===== config.mk =====
export PLATFORM = asap7
export DESIGN_NAME = uart_command_receiver
export DESIGN_NICKNAME = d
export VERILOG_FILES = /design/src/rtl/acoustics_uart_pkg.sv /design/src/rtl/uart_rx_line_sync.sv /design/src/rtl/uart_command_receiver.sv
export SDC_FILE = /design/constraint.sdc
export NUM_CORES = 1
export LEC_CHECK = 0
export BUFFER_PORTS_ARGS = -buffer_cell BUFx2_ASAP7_75t_R
export CORE_ASPECT_RATIO = 1.2
export CORE_MARGIN = 1
export CORE_UTILIZATION = 55
export CORNER = BC
export CTS_CLUSTER_SIZE = 20
export DETAILED_ROUTE_END_ITERATION = 8
export MAX_ROUTING_LAYER = M5
export PLACE_DENSITY = 0.87
export SETUP_SLACK_MARGIN = 2.0
export SLEW_MARGIN = 10
export SYNTH_ARGS = -nofsm -noshare
export SYNTH_HDL_FRONTEND = slang
export SYNTH_SLANG_ARGS = --single-unit

===== constraint.sdc =====
# times in ps, capacitances in fF
create_clock -name clk -period 240 [get_ports clk]
set_input_delay 0 -clock clk [delete_from_list [all_inputs] [get_ports clk]]
set_output_delay 0 -clock clk [all_outputs]
set_load 2 [all_outputs]

===== src/rtl/acoustics_uart_pkg.sv =====
// rtl/acoustics_uart_pkg.sv - shared UART types and constants for the acoustics host link
package acoustics_uart_pkg;

  localparam int UART_DEFAULT_CLKS_PER_BIT = 868;

  typedef enum logic [2:0] {
    IDLE,
    START,
    DATA,
    STOP,
    BREAK
  } uart_rx_state_t;

endpackage


===== src/rtl/uart_rx_line_sync.sv =====
// rtl/uart_rx_line_sync.sv - 2-FF synchroniser with history FF and falling-edge flag
module uart_rx_line_sync (
  input  logic clk,
  input  logic reset_b,
  input  logic line,
  output logic line_s,
  output logic fall
);

  logic line_meta;
  logic line_d;

  // Reset to the idle-high level so a reset never fabricates an edge on a quiet line.
  always_ff @(posedge clk) begin
    if (!reset_b) begin
      line_meta <= 1'b1;
      line_s    <= 1'b1;
      line_d    <= 1'b1;
    end else begin
      line_meta <= line;
      line_s    <= line_meta;
      line_d    <= line_s;
    end
  end

  assign fall = line_d & ~line_s;

endmodule


===== src/rtl/uart_command_receiver.sv =====
// rtl/uart_command_receiver.sv - oversampling 8N1 receiver presenting good bytes with a ready strobe
module uart_command_receiver
  import acoustics_uart_pkg::*;
#(
  parameter int CLKS_PER_BIT = UART_DEFAULT_CLKS_PER_BIT
) (
  input  logic       clk,
  input  logic       reset_b,
  input  logic       RsRx,
  output logic [7:0] Command,
  output logic       Rx_Ready,
  output logic       Framing_Error,
  output logic       Rx_Busy
);

  localparam int CW = $clog2(CLKS_PER_BIT);
  localparam logic [CW-1:0] BIT_LAST  = CW'(CLKS_PER_BIT - 1);
  localparam logic [CW-1:0] HALF_LAST = CW'(CLKS_PER_BIT / 2 - 1);

  uart_rx_state_t state;
  logic [CW-1:0]  cnt;
  logic [2:0]     bit_idx;
  logic [7:0]     shreg;
  logic           rx_s;
  logic           rx_fall;

  uart_rx_line_sync u_line_sync (
    .clk     (clk),
    .reset_b (reset_b),
    .line    (RsRx),
    .line_s  (rx_s),
    .fall    (rx_fall)
  );

  always_ff @(posedge clk) begin
    if (!reset_b) begin
      state         <= IDLE;
      cnt           <= '0;
      bit_idx       <= '0;
      shreg         <= '0;
      Command       <= 8'h00;
      Rx_Ready      <= 1'b0;
      Framing_Error <= 1'b0;
      Rx_Busy       <= 1'b0;
    end else begin
      Rx_Ready      <= 1'b0;
      Framing_Error <= 1'b0;
      case (state)
        IDLE: begin
          if (rx_fall) begin
            cnt     <= '0;
            state   <= START;
            Rx_Busy <= 1'b1;
          end
        end
        // Re-check the line half a bit in so short low glitches are discarded.
        START: begin
          if (cnt == HALF_LAST) begin
            cnt     <= '0;
            bit_idx <= '0;
            if (!rx_s) begin
              state <= DATA;
            end else begin
              state   <= IDLE;
              Rx_Busy <= 1'b0;
            end
          end else begin
            cnt <= cnt + 1'b1;
          end
        end
        DATA: begin
          if (cnt == BIT_LAST) begin
            cnt            <= '0;
            shreg[bit_idx] <= rx_s;
            if (bit_idx == 3'd7) begin
              state <= STOP;
            end else begin
              bit_idx <= bit_idx + 1'b1;
            end
          end else begin
            cnt <= cnt + 1'b1;
          end
        end
        // Leaving at mid stop bit gives half a bit of slack for back-to-back frames.
        STOP: begin
          if (cnt == BIT_LAST) begin
            cnt <= '0;
            if (rx_s) begin
              Command  <= shreg;
              Rx_Ready <= 1'b1;
              Rx_Busy  <= 1'b0;
              state    <= IDLE;
            end else begin
              Framing_Error <= 1'b1;
              state         <= BREAK;
            end
          end else begin
            cnt <= cnt + 1'b1;
          end
        end
        BREAK: begin
          if (rx_s) begin
            state   <= IDLE;
            Rx_Busy <= 1'b0;
          end
        end
        default: begin
          state   <= IDLE;
          Rx_Busy <= 1'b0;
        end
      endcase
    end
  end

endmodule


* After elaboration in Yosys (flattened, before gate mapping) *
Index checks and enable logic that the tools add are counted.

word-level totals
  bits in registers = 38
  latch bits = 0
  memory bits (writable) = 0
  bits in read-only memories = 0
  input bits = 3
  output and inout bits = 11
  word-level logic and storage cells = 71
  memories kept = 0

cells by class
  add/sub/neg operators = 2
  multipliers = 0
  div/mod/pow operators = 0
  order comparisons = 2
  equality and inequality tests = 14
  shift operators = 0
  muxes and demuxes = 27
  bitwise operators = 3
  reductions and logical operators = 12

operators by type and width
  kind                                                               number
  2-to-1 mux 10 bit                                                  3
  2-to-1 mux 3 bit                                                   10
  one-hot mux 10 bit (3 select lines)                                1
  one-hot mux 3 bit (5 select lines)                                 1
  inequality test 2 bit, second input constant                       6
  adder 10 x 1 -> 10 bit, second input constant                      1
  == test 10 bit, second input constant                              1
  == test 10 x 9 -> 1 bit, second input constant                     1
  bitwise mux 8 bit                                                  1
  AND reduction 4 bit                                                2
  2-to-1 mux 1 bit                                                   7
  == test 3 x 2 -> 1 bit, second input constant                      2
  == test 3 bit, second input constant                               2
  one-hot mux 3 bit (2 select lines)                                 1
  AND reduction 3 bit                                                2
  AND reduction 6 bit                                                1
  one-hot mux 1 bit (5 select lines)                                 1
  less-than comparator 3 x 4 -> 1 bit, second input constant         1
  AND reduction 2 bit                                                2
  adder 3 x 1 -> 3 bit, second input constant                        1
  demux 1 bit (select 3 bit)                                         1
  == test 3 x 1 -> 1 bit, second input constant                      1
  greater-or-equal comparator 3 x 1 -> 1 bit, second input constant  1
  logical NOT 3 bit                                                  1
  other kinds (8)                                                    9

* Depth between registers and ports, before layout *
Gate-level depths: netlist of run 1.

  word-level depth = 5
  depth in mapped cells = 8
  depth with buffers taken out = 5

* Cells and area by module *
From an unflattened synthesis of run 1, not the netlist that was laid out.

unflattened totals
  cells, all modules = 204
  area total of the unflattened synthesis = 26.506 um^2

modules (own cells, without submodules)
  module                 instances  cells each  area each (um^2)  seq. area each (um^2)
  uart_command_receiver  1          195         25.092            10.206
  uart_rx_line_sync      1          9           1.414             0.875

* Worst setup path after synthesis of run 1 *
Ideal clock, no wire load.

  path type = reg-to-reg
  start point = register cnt[0]
  end point = register state[1]
  library setup time = 14.7 ps
  arrival time = 191.0 ps
  data required time = 225.3 ps
  path slack = 34.3 ps
  cell stages (with the launch flop) = 6
  buffers on the path = 0
  period minus slack after synthesis = 205.7 ps
  cell sequence = DFFHQNx1 > OR2x2 > OR5x2 > OA221x2 > OR5x1 > OAI21x1

on the way
  word-level cells in the longest chain between the ends = 3
  elaborated cells between the ends (all ways) = 6
  classes of those cells = 5 x eq/ne; 1 x reduce/logical

RTL lines
  what                                                              RTL line                                                                               source
  start: declaration                                                uart_command_receiver.sv:21                                                            logic [CW-1:0] cnt;
  start signal: assignment                                          uart_command_receiver.sv:68                                                            cnt <= cnt + 1'b1;
  start signal: assignment                                          uart_command_receiver.sv:81                                                            cnt <= cnt + 1'b1;
  start signal: assignment                                          uart_command_receiver.sv:98                                                            cnt <= cnt + 1'b1;
  == test 10 bit / == test 10 x 9 -> 1 bit (equally long branches)  uart_command_receiver.sv:72, uart_command_receiver.sv:86, uart_command_receiver.sv:58
  inequality test 2 bit (no source line)                            -
  AND reduction 6 bit (no source line) (*)                          -
  end signal: assignment                                            uart_command_receiver.sv:76                                                            state <= STOP;
  end signal: assignment                                            uart_command_receiver.sv:92                                                            state <= IDLE;
  end signal: assignment                                            uart_command_receiver.sv:95                                                            state <= BREAK;
  end: declaration                                                  uart_command_receiver.sv:20                                                            uart_rx_state_t state;

Every way passes the cells marked *; elsewhere a longest branch is shown, timed or not.
A chain may end at the register's enable or synchronous reset.

* Worst setup path after layout of run 1 *
  start point = register cnt[1]
  end point = register state[1]

The elaborated chain is that of the path after synthesis.

==> results of run 1 <==
-- state kept, by name (all words and copies together), names as in the netlist --
register and cells:
u_line_sync.line_d 1, u_line_sync.line_meta 1, shreg 8, Rx_Busy 1
u_line_sync.line_s 1, Command 8, Rx_Ready 1, Framing_Error 1
bit_idx 3, cnt 10, state 3
-- final timing paths --
check / from / endpoint / slack [ps] / cells past startpoint
hold reg to reg: u_line_sync.line_meta$_SDFF_PN1_ / u_line_sync.line_s$_SDFF_PN1_ / 32 / 1
hold / removal: reset_b / u_line_sync.line_meta$_SDFF_PN1_ / -0.6 / 2
setup / recovery: cnt[1]$_SDFFE_PN0P_ / state[1]$_SDFFE_PN0P_ / 22 / 5
setup reg to reg: cnt[1]$_SDFFE_PN0P_ / state[1]$_SDFFE_PN0P_ / 22 / 5
-- worst max-delay path, stage by stage, from the launching register on --
cell	delay, ps
DFFHQNx1	56
OR2x2	25
OR5x2	46
OA221x2	39
OR5x1	34
OAI21x1	7
-- synth_stat cells, drive strengths merged (6+ instances only) --
cell type and instances:
OA21 8, AND5 9, AND2 20, OR4 9, BUF 13, OR3 11, OA31 6, INV 42
NAND2 29, AND4 9, DFFHQN 38, OA211 26
-- through the flow --
stage	setup WS (ps)	util, %
floorplan	34.3	-
global placement	28.3	61.1
detailed placement	25.9	61.1
CTS	24.0	62.7
global route	18.3	62.7
finish	22.2	62.7
-- final cells by class --
cell class | count | area [µm²]
multi-input cells | 166 | 18.2
flip-flops and latches | 38 | 11.1
clock buffers | 6 | 0.481
clock inverters | 2 | 0.146
repair buffers | 21 | 1.60
well taps | 60 | 1.75
fillers | 311 | 20.9
inverters | 42 | 1.84
-- logic make-up after synthesis --
kind of cell,after synthesis
AOI/OAI and AO/OA,58
xor gates and xnor gates,3
buffers and inverters,55
DFF,38
and+or+nand+nor,105
-- metal layers --
metal	up-vias	GRT usage (%)	routed length (µm)
M5	0	1.90	9
M7	-	-	0
M3	73	16.4	288
M2	1229	14.8	199
M4	15	2.13	30
M6	0	-	0
M1	946	-	-
-- cells in the final DEF (no fill, tap or decap), drive strengths merged --
cell type and n:
AO221 3, OAI21 3, OR2 5, OR3 11, AO32 3, OA31 6
INV 44, DFFHQN 38, AO31 1, NAND2 29, BUF 27, OA221 1
OA211 26, OA21 8, NOR2 3, AND4 9, AND5 9, AO21 4
XNOR2 3, AND3 5, AOI21 1, NOR3 1, AND2 20, OR4 9
OR5 4, AOI211 2
-- where the power goes --
| part | leakage [nW] | internal (mW) | switching, mW |
|---|---|---|---|
| Sequential | 6.17 | 0.258 | 0.0207 |
| Clock | 0.402 | 0.0428 | 0.0836 |
| Combinational | 16.2 | 0.0806 | 0.105 |
| Total | 22.8 | 0.381 | 0.210 |
==> results.ini, run 1 <==
[cells_and_area]
fin_cells=335
drive_gt1_share_pct=36.0
diodes=0
nets=277
design_area_um2=35.1
area_delta_synth_final_pct=8.72

[routing]
dr.pass1.iters=3
drtIter0Drc=78
antenna_left=0
routedWlPerCell_um=1.57
vias_per_cell=6.76
drc=0
routed_wl_um=527
vias=2263

[placement]
placed_cell_area_um2=34.2
dp_cells=324
port-buffer-count=13
place_congestion=0.536
hpwl_um=391

[worst_setup_path]
arrival_ps=247
critical_path_class=register to register
worst-path-max-fanout=7
start_kind=register
endpoint_kind=register
cp.required_ps=270

[floorplanning]
start_util_pct=57.6
die_width_um=8.99
die_area_um2=93.4
num_rows=30
fp.coreArea_um2=56.0
io_pins=14
die_y_um=10.4

[logic_synthesis]
yosys.area_share.simple_pct=31.3
synth_comb_area_leader=simple AND/OR/NAND/NOR gates
synth_async_sr_flop_share_pct=0
ys_seq_area_share_pct=34.3
synth_ff_type=DFFHQNx1
synth.top_cells.by_area=DFFHQNx1 34%, OA211x2 9.4%, NAND2x1 7.9%
synth_area_leader_cell=DFFHQNx1
synthAdderAreaFrac_pct=0
synthCells=259
yosys.area.top_type_share_pct=34.3
avgSynthCellArea_um2=0.125
yosysWarningCount=1
synth-xor-area-share_pct=1.58
synth_area_um2=32.3
post_synth_num_cell_types=30
synth_seq_cells=38
synth_compound_area_share_pct=23.5
syn_nets=262

[outcome]
violations=hold timing
outcome=complete, but fails checks

[clock_tree]
cts_sinks=38
clk_pin_slew_worst_paths_ps=26
cts_tree=done
clk_latency_ps=40
cts_setup_buffers=0
numCtsBuffers=5
cts_root_buf=BUFx2
ctsHoldBuffers=3
cts_max_path_buffers=2
ctsResizeCount=0
cts_max_level=2

[grt]
grt_max_degree=46
grt_first_pass_wirelength_um=901
track_usage_pct=9.58
grt_pass1_vias=2140
overflow=0

[sta]
layout_min_cycle_time_ps=218
drv_slew=0
hold_violations=1
finalClockSkew_ps=3.65
rsz0062_at_grt=false
fmax_ghz=4.59
worst_pin_slew_ps=113
tns_ps=0
min_period_over_period_pct=90.7
holdWs_ps=-0.567
setup_viol=0
relSlewSlack_pct=64.6

[worst_hold_path]
hold_class=primary input to register

[pwr]
p_per_area_nw_per_um2=16800
power_mw=0.591
ir_drop_mv=3.60
p_leak_nw=22.8

[run]
drv_cap=0

No activity file was read; power rests on OpenSTA's default activity.
==> run 2, diff against run 1 <==
Settings changed: SYNTH_HIERARCHICAL from default to 1, SYNTH_MINIMUM_KEEP_SIZE from default to 0.
Clock period 240 ps to 220 ps, I/O delays scaled along.
==> results.ini, run 2 <==
[clock_tree]
cts_tree=done
cts_sinks=38
cts_max_path_buffers=2
ctsResizeCount=0
cts_max_level=2
clk_pin_slew_worst_paths_ps=27
numCtsBuffers=5
clk_latency_ps=40
cts_root_buf=BUFx2

[floorplanning]
num_rows=27
die_width_um=8.34
fp.coreArea_um2=45.7
die_y_um=9.60
die_area_um2=80.1
io_pins=14
start_util_pct=58.0

[cells_and_area]
nets=236
drive_gt1_share_pct=36.3
final_cell_mix=38 x DFFHQNx1, 31 x NAND2x1, 24 x BUFx2
fillers=242
largest_reg_flops=10
reg.largest.list=cnt: 10 flops, Command: 8 flops, shreg: 8 flops
regMostFlops=cnt
regArea_um2=11.1
design_area_um2=30.1
diodes=0
multi_input_area_um2=13.2
layout_commonest_cell=DFFHQNx1
postLayoutCoreUtil_pct=66.0
area_delta_synth_final_pct=13.6

[pwr]
power_mw=0.709
ir_drop_mv=5.18
p_leak_nw=19.6
p_per_area_nw_per_um2=23600

[sta]
holdWs_ps=10.7
finalClockSkew_ps=4.00
rsz0062_at_grt=false
worst_pin_slew_ps=74.1
drv_slew=0
fmax_ghz=4.85
relSlewSlack_pct=76.8
min_period_over_period_pct=93.8
setup_viol=0
tns_ps=0
hold_violations=0
layout_min_cycle_time_ps=206

[logic_synthesis]
synth_seq_cells=38
post_synth_num_cell_types=27
ys_seq_area_share_pct=41.8
synth_area_leader_cell=DFFHQNx1
synth_async_sr_flop_share_pct=0
yosysWarningCount=33
synthCells=204
avgSynthCellArea_um2=0.130
synth.top_cells.by_area=DFFHQNx1 42%, NAND2x1 10%, OA211x2 7.9%
synth_ff_type=DFFHQNx1
syn_nets=207
synth_most_common_cell=DFFHQNx1
synth_common_cells=38 x DFFHQNx1, 31 x NAND2x1, 23 x INVx1
synth_area_um2=26.5
yosys.area.top_type_share_pct=41.8

[outcome]
outcome=finished clean

[grt]
overflow=0
grt_max_degree=30
grt_pass1_vias=1660
track_usage_pct=8.54
grt_first_pass_wirelength_um=668

[worst_hold_path]
hold_class=primary input to register

[worst_setup_path]
worst-path-max-fanout=5
critPathLaunch=cnt[0]$_SDFFE_PN0P_
rr_endpoint=state[2]$_SDFFE_PN0P_
reg2reg_depth=6
endpoint_kind=register
cp.required_ps=249
reg2reg_slack_ps=14
arrival_ps=235
start_kind=register
critical_path.endpoint=state[2]$_SDFFE_PN0P_
critical_path_class=register to register
reg2reg_from=cnt[0]$_SDFFE_PN0P_

[routing]
vias_per_cell=6.19
routed_wl_um=394
antenna_left=0
drc=0
routedWlPerCell_um=1.37
vias=1783
drtIter0Drc=36
dr.pass1.iters=3

[placement]
port-buffer-count=13
placed_cell_area_um2=29.1
hpwl_um=284
place_congestion=0.521

[run]
drv_cap=0

## run 2: cell count changes after synthesis, sizes merged, moves of 8 or more
cell	change
AND2	-15
AND5	-9
OA211	-8
AND4	-8
AND3	+9
INV	-18
## run 2: kinds of logic (layout without fill, tap and decap cells)
logic type | count (synthesis) | in the layout | synth area share (%)
AO/OA/AOI/OAI | 40 | 40 | 17.2
buffers and inverters | 34 | 64 | 8.47
flip-flops | 38 | 38 | 41.8
XOR/XNOR | 3 | 3 | 1.82
AND/OR/NAND/NOR | 89 | 89 | 30.7
## run 2: critical path, cell delays in order, from the launching register on
cell and delay (ps):
DFFHQNx1 44, OR4x1 28, OR3x2 30, OA21x2 21, OR3x1 29, OR5x1 38, OAI21x1 7
## run 2: final cells by class
cell class	instances	share of cell area, %
Multi-Input combinational cell	132	43.8
Sequential cell	38	36.8
Timing Repair Buffer	32	8.57
Tap cell	54	5.23
Inverter	24	3.63
Clock buffer	5	1.21
Clock inverter	3	0.823
## run 2: what timing repair did
item	CTS	global route
setup buffers	0	0
hold endpoints to repair	5	0
hold buffers	6	0
## run 2: per-stage QoR
| stage | cells | worst slack [ps] |
|---|---|---|
| 5_1_grt | 288 | 9.39 |
| 6_report | 288 | 13.7 |
| 4_1_cts | 288 | 14.3 |
| 3_5_place_dp | 274 | 14.8 |
| 2_1_floorplan | 204 | 9.93 |
| 3_3_place_gp | 274 | 16.8 |
## run 2: worst min-delay path by stage
stage                  from                               end  cells past startpoint
floorplan           reset_b     u_line_sync/line_d$_SDFF_PN1_                      1
global placement       RsRx  u_line_sync/line_meta$_SDFF_PN1_                      3
detailed placement     RsRx  u_line_sync/line_meta$_SDFF_PN1_                      3
CTS                 reset_b  u_line_sync/line_meta$_SDFF_PN1_                      4
global route        reset_b  u_line_sync/line_meta$_SDFF_PN1_                      4
finish              reset_b  u_line_sync/line_meta$_SDFF_PN1_                      4
## run 2: per-layer routing
layer / part of all wire, % / vias to the layer above / global-route usage (%) / wire, µm
M7: 0 / - / - / 0
M1: - / 752 / - / -
M6: 0 / 0 / - / 0
M5: 2.8 / 0 / 2.54 / 11
M2: 40 / 940 / 13.9 / 157
M4: 7.4 / 12 / 2.27 / 29
M3: 49 / 79 / 13.3 / 195
## run 2: power breakdown
part	internal [mW]	switching [mW]
Combinational	0.129	0.135
Sequential	0.290	0.0191
Clock	0.0401	0.0953
==> run 3, diff against run 2 <==
Settings changed: ABC_AREA from default to 1.
==> results.ini, run 3 <==
[floorplanning]
die_y_um=10.5
io_pins=14
die_area_um2=95.3
die_width_um=9.08
num_rows=31
start_util_pct=56.3
fp.coreArea_um2=58.8

[worst_setup_path]
worst-path-max-fanout=5
endpoint_kind=register
crit_family=simple AND/OR/NAND/NOR gates
cp.required_ps=246
cp_slowest_cell=DFFHQNx1
worstPathCellList=INVx1 -> NAND2x2 -> NOR2x1 -> NOR2x1 -> INVx1 -> NAND2x1 -> OAI21x1 -> AOI21x1
reg2reg_from=state[1]$_SDFFE_PN0P_
cp.depth=8
reg2reg_slack_ps=16
rr_endpoint=bit_idx[0]$_SDFFE_PN0P_
reg2reg_depth=8
arrival_ps=230
critical-path-max-stage-delay_ps=52
critical_path_class=register to register
path_buf_inv=2
start_kind=register

[routing]
vias_per_cell=5.64
routed_wl_um=486
dr.pass1.iters=2
antenna_left=0
drc=0
routedWlPerCell_um=1.35
drtIter0Drc=22
vias=2023

[clock_tree]
clk_latency_ps=40
numCtsBuffers=5
ctsHoldBuffers=7
cts_root_buf=BUFx2
cts_max_level=2
clk_pin_slew_worst_paths_ps=29
cts_tree=done
cts_sinks=38
ctsResizeCount=0
cts_setup_buffers=0
cts_max_path_buffers=2

[logic_synthesis]
synth_area_um2=33.1
yosys.area.top_type_share_pct=33.5
yosysWarningCount=33
synth_most_common_cell=INVx1
synth_common_cells=40 x INVx1, 38 x DFFHQNx1, 37 x NOR2x1
ys_seq_area_share_pct=33.5
synthCells=267
avgSynthCellArea_um2=0.124
synth_ff_type=DFFHQNx1
synth_async_sr_flop_share_pct=0
syn_nets=270
synth_seq_cells=38
synth_area_leader_cell=DFFHQNx1
post_synth_num_cell_types=25
synth.top_cells.by_area=DFFHQNx1 33%, NOR2x1 9.8%, NAND2x1 7.1%

[grt]
track_usage_pct=9.07
grt_max_degree=17
grt_first_pass_wirelength_um=841
grt_pass1_vias=1976
overflow=0

[sta]
setup_slack_ps=15.9
holdWs_ps=12.2
relSlewSlack_pct=75.0
rsz0062_at_grt=false
fmax_ghz=4.90
finalClockSkew_ps=4.64
tns_ps=0
setup_viol=0
worst_pin_slew_ps=80.1
layout_min_cycle_time_ps=204
min_period_over_period_pct=92.8
hold_violations=0
drv_slew=0

[pwr]
ir_drop_mv=4.65
p_per_area_nw_per_um2=14400
power_mw=0.542
p_leak_nw=22.9

[placement]
place_congestion=0.518
pre_cts_ws_ps=14.0
port-buffer-count=13
hpwl_um=395

[cells_and_area]
multi_input_area_um2=19.4
area_delta_synth_final_pct=14.0
regArea_um2=11.1
drive_gt1_share_pct=26.3
layout_commonest_cell=INVx1
reg.largest.list=cnt: 10 flops, Command: 8 flops, shreg: 8 flops
fillers=303
regMostFlops=cnt
diodes=0
nets=299
final_cell_mix=40 x INVx1, 38 x DFFHQNx1, 37 x NOR2x1
largest_reg_flops=10

[run]
drv_cap=0

[worst_hold_path]
min-delay-start=reset_b
whs_path_depth=5
hold_end=shreg[3]$_SDFFE_PN0P_
hold_class=primary input to register

[outcome]
outcome=finished clean

[run 3: how the worst max path moves through the flow]
stage,startpoint,to,slack [ps]
2_1_floorplan,u_line_sync/line_s$_SDFF_PN1_,Command[3]$_SDFFE_PN0P_,24
3_3_place_gp,u_line_sync/line_s$_SDFF_PN1_,cnt[4]$_SDFFE_PN0P_,20
3_5_place_dp,u_line_sync/line_s$_SDFF_PN1_,cnt[4]$_SDFFE_PN0P_,14
4_1_cts,state[1]$_SDFFE_PN0P_,bit_idx[0]$_SDFFE_PN0P_,17
5_1_grt,state[1]$_SDFFE_PN0P_,bit_idx[0]$_SDFFE_PN0P_,10
6_report,state[1]$_SDFFE_PN0P_,bit_idx[0]$_SDFFE_PN0P_,16
[run 3: kinds of logic (layout without fill, tap and decap cells)]
family	after synthesis	in the layout	share of synthesized area (%)
and+or+nand+nor	114	114	37.1
AOI/OAI and AO/OA	55	55	18.1
xor gates and xnor gates	7	7	3.39
buffers and inverters	53	83	7.93
DFF	38	38	33.5
[run 3: area by class of cell]
cell class	instances	area share, %
Timing Repair Buffer	25	5.02
Inverter	50	6.38
Multi-Input combinational cell	176	51.4
Clock buffer	8	3.05
Sequential cell	38	29.4
Tap cell	62	4.79
[run 3: metrics by stage]
stage                     cells  instance area (µm²)  util (%)
after global routing        359                 37.7      64.2
after global placement      344                 36.1      61.4
after CTS                   359                 37.7      64.2
after detailed placement    344                 36.1      61.4
after floorplan             267                 33.1         -
final                       359                 37.7      64.2
[run 3: metal layers]
metal	up-vias	wire length [µm]	global-route usage, %
M1	896	-	-
M2	1066	177	13.0
M3	53	276	16.5
M4	8	25	2.19
M5	0	6	1.52
M6	0	0	-
M7	-	0	-
[run 3: report_power, final]
group	internal (mW)	total (mW)	switching, mW
Sequential	0.262	0.265	0.00310
Combinational	0.0183	0.0526	0.0342
Clock	0.133	0.224	0.0916
[run 3: worst register-to-register path: cells and delay by family (launching register included)]
kind                   cells  stage delay (ps)
and+or+nand+nor            4               85
DFF                        1               52
buffers and inverters      2               32
AOI/OAI and AO/OA          2               22
